`src/rtl/uart_ctrl_pkg.sv`:
```
// Shared definitions for the UART transmit arbiter: FSM state encoding,
// byte width and the default start-timeout length.
package uart_ctrl_pkg;

  localparam int BYTE_W                = 8;
  localparam int START_TIMEOUT_DEFAULT = 4096;

  typedef enum logic [1:0] {
    IDLE  = 2'd0,
    START = 2'd1,
    WAIT  = 2'd2,
    NEXT  = 2'd3
  } state_t;

endpackage

```
`src/rtl/uart_tx_arbiter_if.sv`:
```
// Requester and Uart8-side signals of the transmit arbiter.
// master: the arbiter. slave: requesters plus the Uart8 transmitter.
interface uart_tx_arbiter_if #(
  parameter int NUM_REQ = 4
);
  import uart_ctrl_pkg::*;

  localparam int ID_W = $clog2(NUM_REQ);

  logic [NUM_REQ-1:0]        reqValid;
  logic [BYTE_W*NUM_REQ-1:0] reqData;
  logic [NUM_REQ-1:0]        reqLast;
  logic [NUM_REQ-1:0]        reqReady;
  logic [ID_W-1:0]           grantId;
  logic                      packetActive;
  logic                      txEn;
  logic                      txStart;
  logic [BYTE_W-1:0]         txByte;
  logic                      txBusy;
  logic                      txDone;

  modport master (
    input  reqValid, reqData, reqLast, txBusy, txDone,
    output reqReady, grantId, packetActive, txEn, txStart, txByte
  );

  modport slave (
    output reqValid, reqData, reqLast, txBusy, txDone,
    input  reqReady, grantId, packetActive, txEn, txStart, txByte
  );

endinterface

```
`src/rtl/uart_tx_arbiter_rr_pick.sv`:
```
// Round-robin search: first set request bit at or after the pointer,
// wrapping modulo NUM_REQ.
module rr_pick #(
  parameter int NUM_REQ = 4,
  parameter int ID_W    = $clog2(NUM_REQ)
) (
  input  logic [NUM_REQ-1:0] i_req,
  input  logic [ID_W-1:0]    i_ptr,
  output logic               o_found,
  output logic [ID_W-1:0]    o_idx
);

  // Search the upper segment [ptr..N-1] first, then fall back to [0..N-1].
  always_comb begin
    o_found = 1'b0;
    o_idx   = '0;
    for (int c = 0; c < NUM_REQ; c++) begin
      if (!o_found && i_req[c] && (ID_W'(c) >= i_ptr)) begin
        o_found = 1'b1;
        o_idx   = ID_W'(c);
      end
    end
    for (int c = 0; c < NUM_REQ; c++) begin
      if (!o_found && i_req[c]) begin
        o_found = 1'b1;
        o_idx   = ID_W'(c);
      end
    end
  end

endmodule

```
`src/rtl/uart_tx_arbiter.sv`:
```
// Packet-granular round-robin arbiter sharing one Uart8 transmitter among
// NUM_REQ requesters. Optional macro TX_START_TIMEOUT_EN adds a start
// timeout (errTimeout port, txDone monitoring in START).
//
// state | meaning
// IDLE  | no packet; grant first valid requester at/after rrPtr
// START | txStart held until the Uart8 raises txBusy
// WAIT  | byte shifting; leave when txBusy falls
// NEXT  | end packet if lastFlag, else wait for the owner's next byte
module uart_tx_arbiter
  import uart_ctrl_pkg::*;
#(
  parameter int NUM_REQ       = 4,
  parameter int START_TIMEOUT = START_TIMEOUT_DEFAULT
) (
  input  logic              clk,
  input  logic              rst_n,
  input  logic              en,
  uart_tx_arbiter_if.master bus
`ifdef TX_START_TIMEOUT_EN
  ,
  output logic              errTimeout
`endif
);

  localparam int ID_W = $clog2(NUM_REQ);

  state_t              r_state;
  state_t              w_state_nxt;
  logic [ID_W-1:0]     r_rr_ptr;
  logic [ID_W-1:0]     r_grant_id;
  logic                r_pkt_active;
  logic                r_last_flag;
  logic [BYTE_W-1:0]   r_tx_byte;
  logic                r_run;

  logic                w_found;
  logic [ID_W-1:0]     w_pick_idx;
  logic                w_accept;
  logic [ID_W-1:0]     w_acc_idx;
  logic [BYTE_W-1:0]   w_acc_byte;
  logic                w_acc_last;
  logic                w_end_pkt;
  logic                w_tmo_hit;
  logic                w_tx_en;
  logic                w_tx_start;
  logic [NUM_REQ-1:0]  w_req_ready;

  rr_pick #(
    .NUM_REQ (NUM_REQ),
    .ID_W    (ID_W)
  ) u_rr_pick (
    .i_req   (bus.reqValid),
    .i_ptr   (r_rr_ptr),
    .o_found (w_found),
    .o_idx   (w_pick_idx)
  );

`ifdef TX_START_TIMEOUT_EN
  localparam int TMO_W = ($clog2(START_TIMEOUT) + 1 > 13) ? $clog2(START_TIMEOUT) + 1 : 13;

  logic [TMO_W-1:0] r_tmo_cnt;
  logic             r_err_timeout;

  // Start-timeout down-counter: loaded on entry to START, terminal count at zero.
  always_ff @(posedge clk or negedge rst_n) begin
    if (!rst_n) begin
      r_tmo_cnt     <= '0;
      r_err_timeout <= 1'b0;
    end else begin
      if (w_state_nxt == START && r_state != START) begin
        r_tmo_cnt <= TMO_W'(START_TIMEOUT - 1);
      end else if (r_state == START && r_tmo_cnt != '0) begin
        r_tmo_cnt <= r_tmo_cnt - TMO_W'(1);
      end
      if (w_tmo_hit) begin
        r_err_timeout <= 1'b1;
      end
    end
  end

  assign errTimeout = r_err_timeout;
`else
  localparam int unused_start_timeout = START_TIMEOUT;
  logic w_unused_tx_done;
  assign w_unused_tx_done = bus.txDone;
`endif

  // State register.
  always_ff @(posedge clk or negedge rst_n) begin
    if (!rst_n) begin
      r_state <= IDLE;
    end else begin
      r_state <= w_state_nxt;
    end
  end

  // Next-state, byte acceptance and Uart8 strobes.
  always_comb begin
    w_state_nxt = r_state;
    w_accept    = 1'b0;
    w_acc_idx   = r_grant_id;
    w_end_pkt   = 1'b0;
    w_tmo_hit   = 1'b0;
    w_tx_en     = 1'b0;
    w_tx_start  = 1'b0;
    case (r_state)
      IDLE: begin
        // r_run keeps reqReady quiet while reset is asserted.
        if (r_run && en && w_found) begin
          w_accept    = 1'b1;
          w_acc_idx   = w_pick_idx;
          w_state_nxt = START;
        end
      end
      START: begin
        w_tx_en    = 1'b1;
        w_tx_start = 1'b1;
        if (bus.txBusy) begin
          w_state_nxt = WAIT;
`ifdef TX_START_TIMEOUT_EN
        end else if (bus.txDone) begin
          w_state_nxt = NEXT;
        end else if (r_tmo_cnt == '0) begin
          w_tmo_hit   = 1'b1;
          w_end_pkt   = 1'b1;
          w_state_nxt = IDLE;
`endif
        end
      end
      WAIT: begin
        w_tx_en = 1'b1;
        if (!bus.txBusy) begin
          w_state_nxt = NEXT;
        end
      end
      NEXT: begin
        if (r_last_flag) begin
          w_end_pkt   = 1'b1;
          w_state_nxt = IDLE;
        end else begin
          w_tx_en = 1'b1;
          if (bus.reqValid[r_grant_id]) begin
            w_accept    = 1'b1;
            w_state_nxt = START;
          end
        end
      end
      default: w_state_nxt = IDLE;
    endcase
  end

  // Select the accepted requester's byte and last flag; decode its ready pulse.
  always_comb begin
    w_acc_byte  = '0;
    w_acc_last  = 1'b0;
    w_req_ready = '0;
    for (int i = 0; i < NUM_REQ; i++) begin
      if (w_acc_idx == ID_W'(i)) begin
        w_acc_byte     = bus.reqData[i*BYTE_W +: BYTE_W];
        w_acc_last     = bus.reqLast[i];
        w_req_ready[i] = w_accept;
      end
    end
  end

  // Grant, packet and round-robin pointer bookkeeping.
  always_ff @(posedge clk or negedge rst_n) begin
    if (!rst_n) begin
      r_run        <= 1'b0;
      r_rr_ptr     <= '0;
      r_grant_id   <= '0;
      r_pkt_active <= 1'b0;
      r_last_flag  <= 1'b0;
      r_tx_byte    <= '0;
    end else begin
      r_run <= 1'b1;
      if (w_accept) begin
        r_tx_byte    <= w_acc_byte;
        r_last_flag  <= w_acc_last;
        r_grant_id   <= w_acc_idx;
        r_pkt_active <= 1'b1;
      end
      if (w_end_pkt) begin
        r_pkt_active <= 1'b0;
        r_rr_ptr     <= (r_grant_id == ID_W'(NUM_REQ - 1)) ? '0 : r_grant_id + ID_W'(1);
      end
    end
  end

  assign bus.reqReady     = w_req_ready;
  assign bus.grantId      = r_grant_id;
  assign bus.packetActive = r_pkt_active;
  assign bus.txEn         = w_tx_en;
  assign bus.txStart      = w_tx_start;
  assign bus.txByte       = r_tx_byte;

endmodule

```
`src/flat_wrapper.sv`:
```
// flat-port wrapper written by rule: the top's interface ports become plain ports
module uart_tx_arbiter_flat import uart_ctrl_pkg::*;
#(
  parameter int NUM_REQ       = 4,
  parameter int START_TIMEOUT = START_TIMEOUT_DEFAULT
)
  (clk, rst_n, en, bus_reqValid, bus_reqData, bus_reqLast, bus_txBusy, bus_txDone, bus_reqReady, bus_grantId, bus_packetActive, bus_txEn, bus_txStart, bus_txByte);
  uart_tx_arbiter_if #(.NUM_REQ(NUM_REQ)) bus_i ();
  input  logic clk;
  input  logic rst_n;
  input  logic en;
  input wire logic [$bits(bus_i.reqValid)-1:0] bus_reqValid;
  input wire logic [$bits(bus_i.reqData)-1:0] bus_reqData;
  input wire logic [$bits(bus_i.reqLast)-1:0] bus_reqLast;
  input wire logic [$bits(bus_i.txBusy)-1:0] bus_txBusy;
  input wire logic [$bits(bus_i.txDone)-1:0] bus_txDone;
  output wire logic [$bits(bus_i.reqReady)-1:0] bus_reqReady;
  output wire logic [$bits(bus_i.grantId)-1:0] bus_grantId;
  output wire logic [$bits(bus_i.packetActive)-1:0] bus_packetActive;
  output wire logic [$bits(bus_i.txEn)-1:0] bus_txEn;
  output wire logic [$bits(bus_i.txStart)-1:0] bus_txStart;
  output wire logic [$bits(bus_i.txByte)-1:0] bus_txByte;
  assign bus_i.reqValid = bus_reqValid;
  assign bus_i.reqData = bus_reqData;
  assign bus_i.reqLast = bus_reqLast;
  assign bus_i.txBusy = bus_txBusy;
  assign bus_i.txDone = bus_txDone;
  assign bus_reqReady = bus_i.reqReady;
  assign bus_grantId = bus_i.grantId;
  assign bus_packetActive = bus_i.packetActive;
  assign bus_txEn = bus_i.txEn;
  assign bus_txStart = bus_i.txStart;
  assign bus_txByte = bus_i.txByte;
  uart_tx_arbiter #(.NUM_REQ(NUM_REQ), .START_TIMEOUT(START_TIMEOUT)) u_core (.clk(clk), .rst_n(rst_n), .en(en), .bus(bus_i));
endmodule
```
`config.mk`:
```
export PLATFORM = asap7
export DESIGN_NAME = uart_tx_arbiter_flat
export DESIGN_NICKNAME = d
export VERILOG_FILES = /design/src/rtl/uart_ctrl_pkg.sv /design/src/rtl/uart_tx_arbiter_if.sv /design/src/rtl/uart_tx_arbiter_rr_pick.sv /design/src/rtl/uart_tx_arbiter.sv /design/src/flat_wrapper.sv
export SDC_FILE = /design/constraint.sdc
export NUM_CORES = 1
export LEC_CHECK = 0
export ABC_AREA = 0
export BUFFER_PORTS_ARGS = -buffer_cell BUFx2_ASAP7_75t_R
export CAP_MARGIN = 20
export CORE_MARGIN = 3
export CORE_UTILIZATION = 38
export CORNER = WC
export DETAILED_ROUTE_END_ITERATION = 12
export GPL_TIMING_DRIVEN = 1
export PLACE_DENSITY = 0.62
export SLEW_MARGIN = 20
export SYNTH_ARGS = -nofsm -noshare
export SYNTH_HDL_FRONTEND = slang
export SYNTH_SLANG_ARGS = --single-unit
```
`constraint.sdc`:
```
# times in ps, capacitances in fF
create_clock -name clk -period 530 [get_ports clk]
set_clock_uncertainty 15 [all_clocks]
set_input_delay 53 -clock clk [delete_from_list [all_inputs] [get_ports clk]]
set_output_delay 53 -clock clk [all_outputs]
set_load 1 [all_outputs]
```
; ---- After elaboration in Yosys (flattened, before gate mapping)
; Index checks and enable logic that the tools add are counted.
[op_classes]
div = 0
n_bitwise = 0
addsub = 1
n_reduce_logical = 24
shifts = 0
mux = 49
n_mul = 0
n_eq_ne = 11
magnitude_cmp = 4
[op_table]
columns = op, count
row1 = $mux 8, 4
row2 = $mux 2, 14
row3 = $mux 1, 27
row4 = $logic_and 1x1->1, 12
row5 = $eq 2x2->1 const B, 5
row6 = $pmux 2 s4, 1
row7 = $logic_not 1->1, 7
row8 = $eq 2x1->1 const B, 2
row9 = $ge 1x2->1 const A, 2
row10 = $logic_not 2->1, 2
row11 = $ne 2x2->1 const B, 2
row12 = $pmux 1 s2, 2
row13 = $reduce_and 4->1, 1
row14 = $lt 2x3->1 const B, 1
row15 = $ne 3x1->1 const B, 1
row16 = $add 2x1->2 const B, 1
row17 = $bmux 1 s2, 1
row18 = $ge 2x2->1 const A, 1
row19 = $ne 2x1->1 const B, 1
row20 = $reduce_bool 2->1, 1
row21 = $reduce_or 2->1, 1
[word_totals]
word_cells = 96
n_memories = 0
ramBits = 0
rom_bits = 0
in_bits = 45
out_inout_bits = 17
latchBits = 0
regBits = 17

; ---- Longest topological paths before layout
; Gate-level depths: netlist of the first run.
[logic_depth]
ltp_word = 34
mapped_depth = 9
mapped_depth_nobuf = 7

; ---- By module
; Synthesis of the first run repeated with hierarchy kept, for this count alone.
[unflattened]
hier_cells = 163
area_unflattened_um2 = 20.164
[by_module_without_submodules]
columns = mod, area_per_inst_um2, seq_area_each_um2, cells_per_inst, instances
row1 = uart_tx_arbiter, 18.735, 6.444, 148, 1
row2 = rr_pick, 1.429, 0.000, 15, 1

; ---- Least setup slack after synthesis of the first run
; Ideal clock, no wire load.
[synth_timing]
path_kind = register to register
startpoint = register u_core.r_state[1]
endpoint = register u_core.r_tx_byte[0] (netlist: u_core.bus.txByte[0])
path_stages_with_launch = 10
synth_period_minus_slack_ps = 460.1
n_path_buf = 3
path_slack_ps = 69.9
arrival_ps = 410.6
setup_ps = 34.5
required_time_ps = 480.5
cell_sequence = DFFASRHQNx1 -> AND2x2 -> AND4x2 -> OR2x2 -> BUFx6f -> NAND2x2 -> BUFx6f -> BUFx12f -> AO221x1 -> AO31x2
[synth_between]
elab_chain_len = 7
word_cells_on_any_way = 12
cone_classes = 4 x eq/ne / 6 x mux / 2 x reduce/logical
[synth_lines]
columns = element, line
row1 = from (decl), uart_tx_arbiter.sv:28  ; state_t r_state;
row2 = from (signal assigned), uart_tx_arbiter.sv:94  ; r_state <= w_state_nxt;
row3 = $logic_not 2->1, uart_tx_arbiter.sv:107  ; case (r_state)
row4 = $mux 2, uart_tx_arbiter.sv:107
row5 = $logic_not 2->1, uart_tx_arbiter.sv:159  ; if (w_acc_idx == ID_W'(i)) begin
row6 = $mux 8 (4 in series), uart_tx_arbiter.sv:159
row7 = to (signal assigned), uart_tx_arbiter.sv:179  ; r_tx_byte <= w_acc_byte;
row8 = to (decl), uart_tx_arbiter.sv:34  ; logic [BYTE_W-1:0] r_tx_byte;
; Several ways; a longest one is shown, not always the timed one.
; A chain may end at the register's enable or synchronous reset.

; ---- Worst setup path in the final report of the first run
[layout_timing]
startpoint = register u_core.r_rr_ptr[1]
endpoint = output bus_reqReady[0]
[layout_between]
elab_chain_len = 31
word_cells_on_any_way = 42
cone_classes = 3 x order compare / 20 x mux / 19 x reduce/logical
[layout_lines]
columns = element, line
row1 = from (decl), uart_tx_arbiter.sv:30  ; logic [ID_W-1:0] r_rr_ptr;
row2 = from (signal assigned), uart_tx_arbiter.sv:186  ; r_rr_ptr <= (r_grant_id == ID_W'(NUM_REQ - 1)) ? '0 : r_grant_id + ID_W'(1);
row3 = $ge 1x2->1, uart_tx_arbiter_rr_pick.sv:18  ; if (!o_found && i_req[c] && (ID_W'(c) >= i_ptr)) begin
row4 = $logic_and 1x1->1, uart_tx_arbiter_rr_pick.sv:18
row5 = $mux 1, uart_tx_arbiter_rr_pick.sv:18
row6 = $logic_not 1->1, uart_tx_arbiter_rr_pick.sv:18
row7 = $logic_and 1x1->1 (2 in series), uart_tx_arbiter_rr_pick.sv:18
row8 = $mux 1, uart_tx_arbiter_rr_pick.sv:18
row9 = $logic_not 1->1, uart_tx_arbiter_rr_pick.sv:18
row10 = $logic_and 1x1->1 (2 in series), uart_tx_arbiter_rr_pick.sv:18
row11 = [... 13 more ...], -
row12 = $logic_not 1->1, uart_tx_arbiter_rr_pick.sv:24  ; if (!o_found && i_req[c]) begin
row13 = $logic_and 1x1->1, uart_tx_arbiter_rr_pick.sv:24
row14 = $mux 1, uart_tx_arbiter_rr_pick.sv:24
row15 = $logic_and 1x1->1, uart_tx_arbiter.sv:110  ; if (r_run && en && w_found) begin
row16 = $mux 2, uart_tx_arbiter.sv:110
row17 = $mux 2, uart_tx_arbiter.sv:107
row18 = $logic_not 2->1, uart_tx_arbiter.sv:159
row19 = $mux 1 *, uart_tx_arbiter.sv:159
row20 = to (decl), flat_wrapper.sv:17  ; output wire logic [$bits(bus_i.reqReady)-1:0] bus_reqReady;
; Mark *: on every way between the ends. The rest lies on a longest branch, timed or not.

==> flow_summary_export.csv, run 1 <==
group,metric,value,unit
logic_synthesis,yosys_register_bits,17,
timing,period_share,95.9,%
worst_setup_path,path_cells,"BUFx3, INVx1, AOI221x1, OAI21x1, OA21x2, BUFx6f, AND3x1, BUFx2",
worst_setup_path,worst_setup_path_end_kind,"output pin",
finish,antennaDiodeCount,0,
power_and_ir_drop,seqPwrFrac,25.2,%
worst_hold_path,worstHoldStart,"bus_txBusy",
floorplanning,ios,62,
worst_hold_path,min_path_type,"in -> reg",
power_and_ir_drop,worst_ir_drop_vdd,0.00168,V
logic_synthesis,synth_area,20.5,um2
power_and_ir_drop,combPwrFrac,68.1,%
timing,max_slew_margin,62.3,%
power_and_ir_drop,p_total,0.000235,W
clock_network,cts_root_buf,"BUFx2",
place,hpwl,478,um
clock_network,clk_pin_slew,52,ps
worst_setup_path,max_stage_delay,109,ps
worst_setup_path,crit_path_start,"u_core.r_rr_ptr[1]$_DFFE_PN0P_",
flow_run,timing.max_cap.violations,0,
finish,area_growth_syn_to_layout,36.4,%
floorplanning,core-area,51.2,um2
timing,setup_violations,0,
logic_synthesis,synthFlopType,"DFFASRHQNx1",
timing,final.min_clock_period,508,ps
floorplanning,dieArea,178,um2
timing,clock.fmax,1.97,GHz
power_and_ir_drop,leakage,267,nW
grt,track_usage,3.91,%
worst_setup_path,crit_buf_inv,4,
grt,grt_overflow,0,
worst_setup_path,worstReg2RegStart,"u_core.r_state[0]$_DFFE_PN0P_",
detailed_routing,drtPass1Iterations,4,
finish,fillers,316,
clock_network,clk_latency,68,ps
logic_synthesis,yosys.area.top_type_share,31.4,%
finish,fin_cells,292,
power_and_ir_drop,p_clk_share,6.8,%
worst_setup_path,worstSetupPathType,"reg -> out",
finish,drive_gt1_share,52.9,%
detailed_routing,drt-total-wl,580,um
logic_synthesis,seq_area_frac_synth,31.4,%
power_and_ir_drop,power_density,8380,nW/um2
worst_setup_path,cp_slowest_cell,"DFFASRHQNx1",
grt,first_global_vias,1637,
logic_synthesis,netlist_instances,151,
logic_synthesis,syn_avg_cell_area,0.136,um2
detailed_routing,viasPerCell,5.83,
grt,grt_pass1_wl,877,um
place,gp_congestion,0.520,
finish,multi_input_area,12.0,um2
clock_network,clock_sinks,17,
logic_synthesis,yosysWarnings,1,
detailed_routing,drc_errors,0,
worst_setup_path,cpLargestDelayFamily,"buffers and inverters",
clock_network,cts_tree,"done",
clock_network,clock_path_buffers,2,
clock_network,cts_made_buffers,3,
worst_setup_path,reg2reg_depth,7,
floorplanning,initial_core_util,40.1,%
finish,seq_area,6.44,um2
timing,setup_tns,0,ps
timing,rsz0062_at_grt,"false",
place,portBuffers,60,
logic_synthesis,async_flop_share,100,%
power_and_ir_drop,switching_share,40.1,%
power_and_ir_drop,intPower,0.000140,W
detailed_routing,routed-wl-m3,215,um
timing,final_hold_viol_count,0,
finish,layout.nets,286,
floorplanning,rows,26,
worst_setup_path,cp.required,462,ps
detailed_routing,antenna_left,0,
timing,worstMarginPinSlew,121,ps
worst_setup_path,crit_fanout,11,
place,dp_cells,277,
grt,grt_max_degree,19,
floorplanning,die_y,13.4,um
logic_synthesis,synth_top_cell_by_area,"DFFASRHQNx1",
worst_hold_path,hold_depth,3,
detailed_routing,route.vias.total,1701,
detailed_routing,drt_iter0_drc,66,
floorplanning,die_w,13.4,um
worst_setup_path,cp.depth,8,
detailed_routing,wl_m2,190,um
timing,final_max_slew_viol_count,0,
logic_synthesis,yosys-top-cells-area,"DFFASRHQNx1 (31%), AO221x1 (12%), AO31x2 (9.1%)",
detailed_routing,m4WireLength,130,um
outcome,status,"finished, final reports clean",
detailed_routing,wl_per_cell,1.99,um
logic_synthesis,yosysUniqueCellTypes,29,
clock_network,cts_htree_levels,1,
power_and_ir_drop,switching_power,0.0000942,W
worst_setup_path,start_kind,"flip-flop",
worst_setup_path,cp.arrival,440,ps
power groups by stage:
stage                     logic (W)  clock network (W)  registers, W
after floorplan            0.000126                  0     0.0000605
after global placement     0.000147                  0     0.0000610
after detailed placement   0.000147                  0     0.0000613
after CTS                  0.000155          0.0000161     0.0000594
after global routing       0.000170          0.0000172     0.0000603
final                      0.000160          0.0000159     0.0000591
placed cells by master (no fill, tap or decap):
cell         instances
AND2x2              19
AND3x1               7
AND4x2               1
AND5x1               1
AO21x1               6
AO221x1             17
AO31x2               8
AOI21x1              2
AOI221x1             2
BUFx2               76
BUFx3                2
BUFx6f               3
DFFASRHQNx1         17
INVx1               21
INVx2                1
INVx3                1
INVx4                1
NAND2x1              5
NAND2x2              1
NAND3x2              1
NOR2x1               9
OA211x2              2
OA21x2               7
OAI21x1              2
OAI22x1              1
OR2x2                2
OR2x6                1
OR3x1                3
OR4x1                2
TIEHIx1             18
XOR2x2               1
cell usage after synthesis, types with 3 or more instances:
library cell  number
DFFASRHQNx1       17
NAND2x1            4
AND3x1             7
OA21x2             7
INVx1             22
OR2x2              3
NOR2x1             9
AO221x1           17
BUFx6f             3
AND2x2            19
AO21x1             6
OR3x1              3
AO31x2             8
BUFx2              6
timing repair:
item | 4_1_cts | 5_1_grt
hold buffers | 2 | 0
hold endpoints to repair | 17 | 0
pin swaps | 2 | 1
gates cloned | 1 | 0
setup buffers | 6 | 2
gates resized for setup | 1 | 5
endpoints found under the setup margin | 4 | 3
path summary, 6_finish.rpt:
kind                       slack [ps]                                to
hold reg to reg                    88  u_core.bus.txByte[4]$_DFFE_PN0P_
setup reg to reg                   57  u_core.bus.txByte[4]$_DFFE_PN0P_
max in group asynchronous         442  u_core.bus.txByte[2]$_DFFE_PN0P_
hold / removal                     10     u_core.r_state[0]$_DFFE_PN0P_
setup / recovery                   22                   bus_reqReady[0]
min in group asynchronous          20     u_core.r_state[0]$_DFFE_PN0P_
logic make-up (layout without fill, tap and decap cells):
family / Yosys count / count (layout) / synth area share (%)
flip-flops: 17 / 17 / 31.4
AND/OR/NAND/NOR: 51 / 52 / 23.4
XOR/XNOR: 1 / 1 / 0.781
other: 1 / 18 / 0.213
buffers and inverters: 34 / 105 / 10.9
AO/OA/AOI/OAI: 47 / 47 / 33.3
worst reg2reg max path, stage by stage (launching register included):
cell         delay, ps
DFFASRHQNx1         98
AND2x2              40
AND4x2              68
OR2x6               48
BUFx2               59
AND2x2              48
AO221x1             41
AO31x2              32
flip-flops by register name, summed over array words and instances, names as in the netlist:
register                 flops
u_core.r_run                 1
u_core.bus.txByte            8
u_core.r_state               2
u_core.r_rr_ptr              2
u_core.bus.packetActive      1
u_core.bus.grantId           2
u_core.r_last_flag           1
metrics by stage:
step	setup slack [ps]	util (%)	hold WS, ps	instance area, um2
CTS	0.814	54.0	9.61	27.6
detailed placement	53.6	52.0	61.8	26.6
finish	21.9	54.8	10.1	28.0
floorplan	69.9	-	9.75	21.3
global placement	52.6	52.0	61.8	26.6
global route	1.21	54.8	9.59	28.0
cell type report:
| class | count | area share [%] |
|---|---|---|
| clock buffer | 3 | 0.780 |
| clock inverter | 1 | 0.312 |
| inverter | 23 | 3.75 |
| multi-input combinational | 100 | 42.8 |
| sequential | 17 | 23.0 |
| tap | 52 | 5.41 |
| tie | 18 | 2.81 |
| timing repair buffer | 78 | 21.2 |
metal layers:
layer  vias to the layer above  share of wire, %  track usage (%)
M7                           -                 0                0
M5                           0               7.6             2.21
M1                         693                 -                -
M6                           0                 0                0
M2                         877                33             6.90
M3                         107                37             5.97
M4                          24                22             4.61
(Power assumes the default switching activity.)
==> inputs of run 2 (changes only) <==
- CORE_MARGIN: 3 -> 2.5
- CTS_BUF_LIST: default -> BUFx8_ASAP7_75t_R
- clock period: 530 -> 635 ps (I/O delays scaled with it)
==> run 2 against run 1 <==
Clock power increased by 30%. Setup slack gained 5.8 ps. Highest routed layer unchanged. Non-clock buffer count down 16. Wire length shrank 9.5%. Hold slack better by 8.8 ps.
==> flow_summary_export.csv, run 2 (same netlist as run 1, synthesis figures left out) <==
group,metric,value,unit
place,hpwl,435,um
timing,setup_tns,0,ps
detailed_routing,wl_per_cell,1.91,um
detailed_routing,drt_iter0_drc,83,
finish,fin_util,52.2,%
floorplanning,dieArea,153,um2
timing,max_slew_margin,42.5,%
worst_setup_path,worst_setup_path_end_kind,"output pin",
timing,period_share,95.6,%
flow_run,timing.max_cap.violations,0,
clock_network,cts_made_buffers,3,
clock_network,cts_htree_levels,1,
timing,fin_ws,27.7,ps
finish,largest_register_ffs,8,
timing,final.min_clock_period,607,ps
detailed_routing,antenna_left,0,
clock_network,clk_pin_slew,21,ps
floorplanning,rows,26,
finish,fillers,321,
clock_network,cts_setup_buffers,0,
timing,clock.fmax,1.65,GHz
finish,layout_common_cells,"BUFx2 (61), INVx1 (23), AND2x2 (19), TIEHIx1 (18)",
floorplanning,die_y,12.4,um
grt,track_usage,4.19,%
clock_network,clock_path_buffers,2,
worst_setup_path,crit_fanout,20,
grt,grt_pass1_wl,803,um
power_and_ir_drop,worst_ir_drop_vdd,0.00160,V
detailed_routing,drc_errors,0,
power_and_ir_drop,power_density,7030,nW/um2
floorplanning,core-area,51.2,um2
worst_setup_path,cp.required,557,ps
clock_network,cts_tree,"done",
timing,rsz0062_at_grt,"false",
worst_setup_path,crit_buf_inv,2,
grt,first_global_vias,1577,
finish,seq_area,6.44,um2
worst_hold_path,min_path_type,"in -> async",
detailed_routing,drtPass1Iterations,4,
worst_setup_path,cp.arrival,529,ps
clock_network,clk_latency,62,ps
clock_network,cts_root_buf,"BUFx8",
grt,grt_max_degree,21,
finish,drive_gt1_share,48.9,%
finish,multi_input_area,11.8,um2
finish,layout_commonest_cell,"BUFx2",
worst_setup_path,worstSetupPathType,"reg -> out",
worst_setup_path,cpLargestDelayFamily,"simple AND/OR/NAND/NOR gates",
detailed_routing,drt-total-wl,525,um
detailed_routing,viasPerCell,6.00,
place,dp_cells,270,
finish,area_growth_syn_to_layout,30.0,%
floorplanning,initial_core_util,40.1,%
floorplanning,ios,62,
grt,grt_overflow,0,
timing,final_max_slew_viol_count,0,
place,gp_congestion,0.519,
worst_setup_path,cp_slowest_cell,"DFFASRHQNx1",
outcome,status,"finished, final reports clean",
timing,final_hold_viol_count,0,
finish,fin_cells,275,
worst_setup_path,path_cells,"OA21x2, OR3x1, NAND3x2, NAND2x2, INVx2, AND3x1, BUFx2",
timing,setup_violations,0,
floorplanning,die_w,12.4,um
worst_setup_path,max_stage_delay,122,ps
power_and_ir_drop,p_total,0.000188,W
finish,antennaDiodeCount,0,
clock_network,clock_sinks,17,
worst_setup_path,start_kind,"flip-flop",
power_and_ir_drop,leakage,244,nW
detailed_routing,route.vias.total,1650,
timing,worstMarginPinSlew,184,ps
place,portBuffers,60,
place,place_ws,87.6,ps
finish,layout.nets,269,
## run 2: changes by cell type in the layout (fill, tap and decap cells not counted)
cell and change:
BUFx2 -15, BUFx6f -3, BUFx8 +3, INVx1 +2
BUFx3 -1, INVx3 -1, INVx4 -1, NAND2x1 -1
OR2x4 +1, OR2x6 -1
## run 2: final cells by class
| cell class | instances | area share [%] |
|---|---|---|
| multi-input combinational | 99 | 44.3 |
| sequential | 17 | 24.1 |
| timing repair buffer | 62 | 17.0 |
| tap | 52 | 5.68 |
| inverter | 23 | 3.82 |
| tie | 18 | 2.95 |
| clock buffer | 3 | 1.97 |
| clock inverter | 1 | 0.164 |
## run 2: power by group
| part | switching (W) | internal (W) | leakage (nW) |
|---|---|---|---|
| clock network | 0.00000785 | 0.0000128 | 10.3 |
| registers | 0.0000116 | 0.0000411 | 40.6 |
| logic | 0.0000538 | 0.0000603 | 193 |
| total | 0.0000733 | 0.000114 | 244 |
## run 2: through the flow
stage / instance area, um2 / hold WS (ps)
final: 26.7 / 18.9
after global routing: 26.7 / 26.5
after CTS: 26.7 / 22.4
after detailed placement: 26.0 / 72.2
after global placement: 26.0 / 72.9
after floorplan: 21.3 / 20.3
## run 2: timing repair
action,in CTS,in global routing
resized for setup,0,1
hold buffers,1,0
hold endpoints to repair,1,0
endpoints found under the setup margin,0,2
## run 2: per-layer routing
metal	wire length (um)	share of wire, %	up-vias	track usage (%)
M3	214	41	113	7.18
M7	0	0	-	0
M1	-	-	658	-
M2	189	36	847	8.22
M6	0	0	0	0
M5	40	7.6	0	2.42
M4	80	15	32	2.98
## run 2: final timing paths
kind / start / end / slack, ps / cells after the start
worst max-delay path: u_core.r_rr_ptr[0]$_DFFE_PN0P_ / bus_reqReady[2] / 28 / 7
worst min-delay path: rst_n / u_core.r_state[0]$_DFFE_PN0P_ / 19 / 2
worst max register to register: u_core.bus.grantId[0]$_DFFE_PN0P_ / u_core.bus.txByte[2]$_DFFE_PN0P_ / 126 / 6
worst min register to register: u_core.bus.txByte[6]$_DFFE_PN0P_ / u_core.bus.txByte[6]$_DFFE_PN0P_ / 91 / 2
max in group asynchronous: rst_n / u_core.bus.txByte[4]$_DFFE_PN0P_ / 555 / 2
min in group clk: bus_txBusy / u_core.r_state[0]$_DFFE_PN0P_ / 36 / 3
==> inputs of run 3 (changes only) <==
- BUFFER_PORTS_ARGS: -buffer_cell BUFx2_ASAP7_75t_R -> -buffer_cell BUFx4_ASAP7_75t_R
- GPL_ROUTABILITY_DRIVEN: default -> 1
- SYNTH_HIERARCHICAL: default -> 1
- SYNTH_MINIMUM_KEEP_SIZE: default -> 0
==> run 3 against run 2 <==
Critical path depth up 3. Global-route usage is 0.68 points higher. Register-to-register slack got worse by 38 ps. Combinational power up 5%. Setup slack lost 3.5 ps. Synthesized cell count is 7.9% higher. Die area is 1.1% lower. Sequential share of layout area decreased by 1.5 points. Non-clock buffer count down 1. Sequential cell count stayed put. Sequential power up 6.2%. Power is 5.3% higher. Critical endpoint is now bus_reqReady[3].
==> flow_summary_export.csv, run 3 <==
group,metric,value,unit
outcome,status,"finished, final reports clean",
worst_setup_path,max_stage_delay,101,ps
logic_synthesis,async_flop_share,100,%
grt,first_global_vias,1717,
power_and_ir_drop,leakage,299,nW
worst_setup_path,worst_setup_path_end_kind,"output pin",
detailed_routing,drt_iter0_drc,52,
timing,setup_violations,0,
finish,layout.nets,284,
worst_setup_path,cp.arrival,532,ps
timing,max_slew_margin,46.6,%
detailed_routing,antenna_left,0,
logic_synthesis,synthFlopType,"DFFASRHQNx1",
logic_synthesis,seq_area_frac_synth,32.0,%
power_and_ir_drop,worst_ir_drop_vdd,0.00168,V
floorplanning,core-area,50.8,um2
worst_setup_path,cp.required,557,ps
finish,largest_register_ffs,8,
logic_synthesis,yosys-top-cells-count,"INVx1 (38), DFFASRHQNx1 (17), AOI22x1 (14)",
timing,setup_tns,0,ps
floorplanning,die_w,12.3,um
place,dp_cells,285,
logic_synthesis,yosysUniqueCellTypes,28,
worst_setup_path,reg2reg_depth,9,
finish,fin_util,56.1,%
logic_synthesis,netlist_instances,163,
timing,rsz0062_at_grt,"false",
timing,final_hold_viol_count,0,
finish,layout_common_cells,"BUFx4 (60), INVx1 (38), TIEHIx1 (18), DFFASRHQNx1 (17), AOI22x1 (14)",
timing,clock.fmax,1.64,GHz
flow_run,timing.max_cap.violations,0,
logic_synthesis,synth_area,20.2,um2
place,portBuffers,60,
timing,final_max_slew_viol_count,0,
worst_setup_path,worstReg2RegEnd,"u_core/bus.txByte[3]$_DFFE_PN0P_",
floorplanning,ios,62,
timing,period_share,96.2,%
power_and_ir_drop,switching_power,0.0000781,W
worst_setup_path,worstSetupPathType,"reg -> out",
power_and_ir_drop,switching_share,39.5,%
worst_setup_path,worstReg2RegStart,"u_core/r_rr_ptr[1]$_DFFE_PN0P_",
grt,track_usage,4.87,%
power_and_ir_drop,p_clk_share,11.0,%
clock_network,cts_htree_levels,1,
worst_setup_path,start_kind,"flip-flop",
worst_setup_path,reg2reg_slack,88,ps
clock_network,clock_sinks,17,
floorplanning,initial_core_util,39.7,%
finish,area_growth_syn_to_layout,41.2,%
timing,final.min_clock_period,611,ps
power_and_ir_drop,intPower,0.000119,W
finish,antennaDiodeCount,0,
clock_network,clk_pin_slew,23,ps
timing,worstMarginPinSlew,171,ps
clock_network,cts_setup_buffers,0,
logic_synthesis,yosysMostFrequentCell,"INVx1",
clock_network,clock_path_buffers,2,
clock_network,cts_root_buf,"BUFx8",
detailed_routing,drc_errors,0,
clock_network,cts_tree,"done",
logic_synthesis,syn_avg_cell_area,0.124,um2
worst_setup_path,crit_buf_inv,4,
worst_setup_path,cp.depth,10,
detailed_routing,drtPass1Iterations,3,
clock_network,cts_made_buffers,3,
grt,grt_max_degree,18,
grt,grt_overflow,0,
floorplanning,die_y,12.3,um
logic_synthesis,synth_top_cell_by_area,"DFFASRHQNx1",
clock_network,ctsHoldBuffers,1,
grt,grt_pass1_wl,915,um
floorplanning,dieArea,151,um2
floorplanning,rows,26,
worst_setup_path,path_common_cell,"INVx1",
detailed_routing,drt-total-wl,603,um
finish,drive_gt1_share,43.7,%
place,hpwl,506,um
power_and_ir_drop,combPwrFrac,60.6,%
power_and_ir_drop,seqPwrFrac,28.4,%
logic_synthesis,yosys.area.top_type_share,32.0,%
finish,layout_commonest_cell,"BUFx4",
clock_network,cts-resized-gates,0,
place,gp_congestion,0.521,
worst_setup_path,crit_fanout,6,
finish,fin_cells,290,
worst_hold_path,min_path_type,"in -> async",
detailed_routing,route.vias.total,1818,
power_and_ir_drop,power_density,6940,nW/um2
worst_setup_path,cpLargestDelayFamily,"buffers and inverters",
worst_setup_path,cp_slowest_cell,"DFFASRHQNx1",
logic_synthesis,yosysWarnings,34,
detailed_routing,viasPerCell,6.27,
detailed_routing,wl_per_cell,2.08,um
logic_synthesis,yosys_register_bits,17,
clock_network,clk_latency,64,ps
logic_synthesis,yosys-top-cells-area,"DFFASRHQNx1 (32%), AOI22x1 (10%), INVx1 (8.2%)",
worst_setup_path,path_cells,"INVx1, NAND2x1, AO21x1, OA211x2, INVx1, AND3x1, AO21x1, INVx1, AND3x1, BUFx4",
==> run 3: cell count changes after synthesis, sizes merged, moves of 3 or more <==
cell | before | now
OA211 | 2 | 5
OA222 | 0 | 7
AOI22 | 0 | 14
INV | 23 | 41
NOR2 | 9 | 4
AO31 | 8 | 0
BUF | 11 | 7
AO221 | 17 | 0
AND4 | 1 | 6
AND2 | 19 | 8
==> run 3: cells by family (layout without fill, tap and decap cells) <==
family	after synthesis	in the layout	share of synthesized area, %
simple gates	44	44	20.0
xor+xnor	1	1	0.795
buf+inv	48	106	12.7
flops	17	17	32.0
other cells	1	18	0.217
compound gates	52	52	34.3
==> run 3: power groups by stage <==
stage | Clock [W] | Sequential, W | Combinational [W]
4_1_cts | 0.0000220 | 0.0000561 | 0.000121
5_1_grt | 0.0000231 | 0.0000572 | 0.000127
3_5_place_dp | 0 | 0.0000567 | 0.000120
2_1_floorplan | 0 | 0.0000519 | 0.0000950
3_3_place_gp | 0 | 0.0000565 | 0.000119
6_report | 0.0000218 | 0.0000561 | 0.000120
==> run 3: worst max-delay path by stage <==
stage | from | endpoint | slack (ps)
3_5_place_dp | bus_reqValid[1] | bus_reqReady[2] | 73
5_1_grt | u_core/r_state[1]$_DFFE_PN0P_ | bus_reqReady[2] | 6
6_report | u_core/r_rr_ptr[1]$_DFFE_PN0P_ | bus_reqReady[3] | 24
3_3_place_gp | bus_reqValid[1] | bus_reqReady[3] | 77
4_1_cts | u_core/r_rr_ptr[1]$_DFFE_PN0P_ | bus_reqReady[1] | 29
2_1_floorplan | u_core/r_rr_ptr[1]$_DFFE_PN0P_ | u_core/bus.txByte[3]$_DFFE_PN0P_ | 116
==> run 3: through the flow <==
step	setup slack, ps	cell area [um2]	hold slack [ps]	total power, W
6_report	24.2	28.5	16.9	0.000198
5_1_grt	5.99	28.5	16.3	0.000207
3_5_place_dp	73.2	27.8	65.3	0.000177
3_3_place_gp	76.8	27.8	64.7	0.000176
2_1_floorplan	116	20.9	20.3	0.000147
4_1_cts	28.9	28.5	16.7	0.000199
==> run 3: layout make-up <==
| type | count | area (um2) |
|---|---|---|
| repair buffers | 61 | 6.20 |
| clock inverters | 1 | 0.0583 |
| fillers | 298 | 22.3 |
| inverters | 41 | 1.84 |
| multi-input cells | 97 | 11.1 |
| flip-flops and latches | 17 | 6.44 |
| well taps | 52 | 1.52 |
| clock buffers | 3 | 0.525 |
| tie cells | 18 | 0.787 |
==> run 3: layer usage <==
metal	vias up	track usage [%]	wire, um
M7	-	0	0
M2	961	9.80	212
M6	0	0	0
M3	114	8.15	242
M4	41	2.83	76
M5	0	3.41	72
M1	702	-	-
==> run 3: worst register-to-register path: cells and delay by family, from the launching register on <==
kind | cells | stage delay, ps
AND/OR/NAND/NOR | 2 | 121
AO/OA/AOI/OAI | 5 | 195
buffers and inverters | 2 | 85
flip-flops | 1 | 101
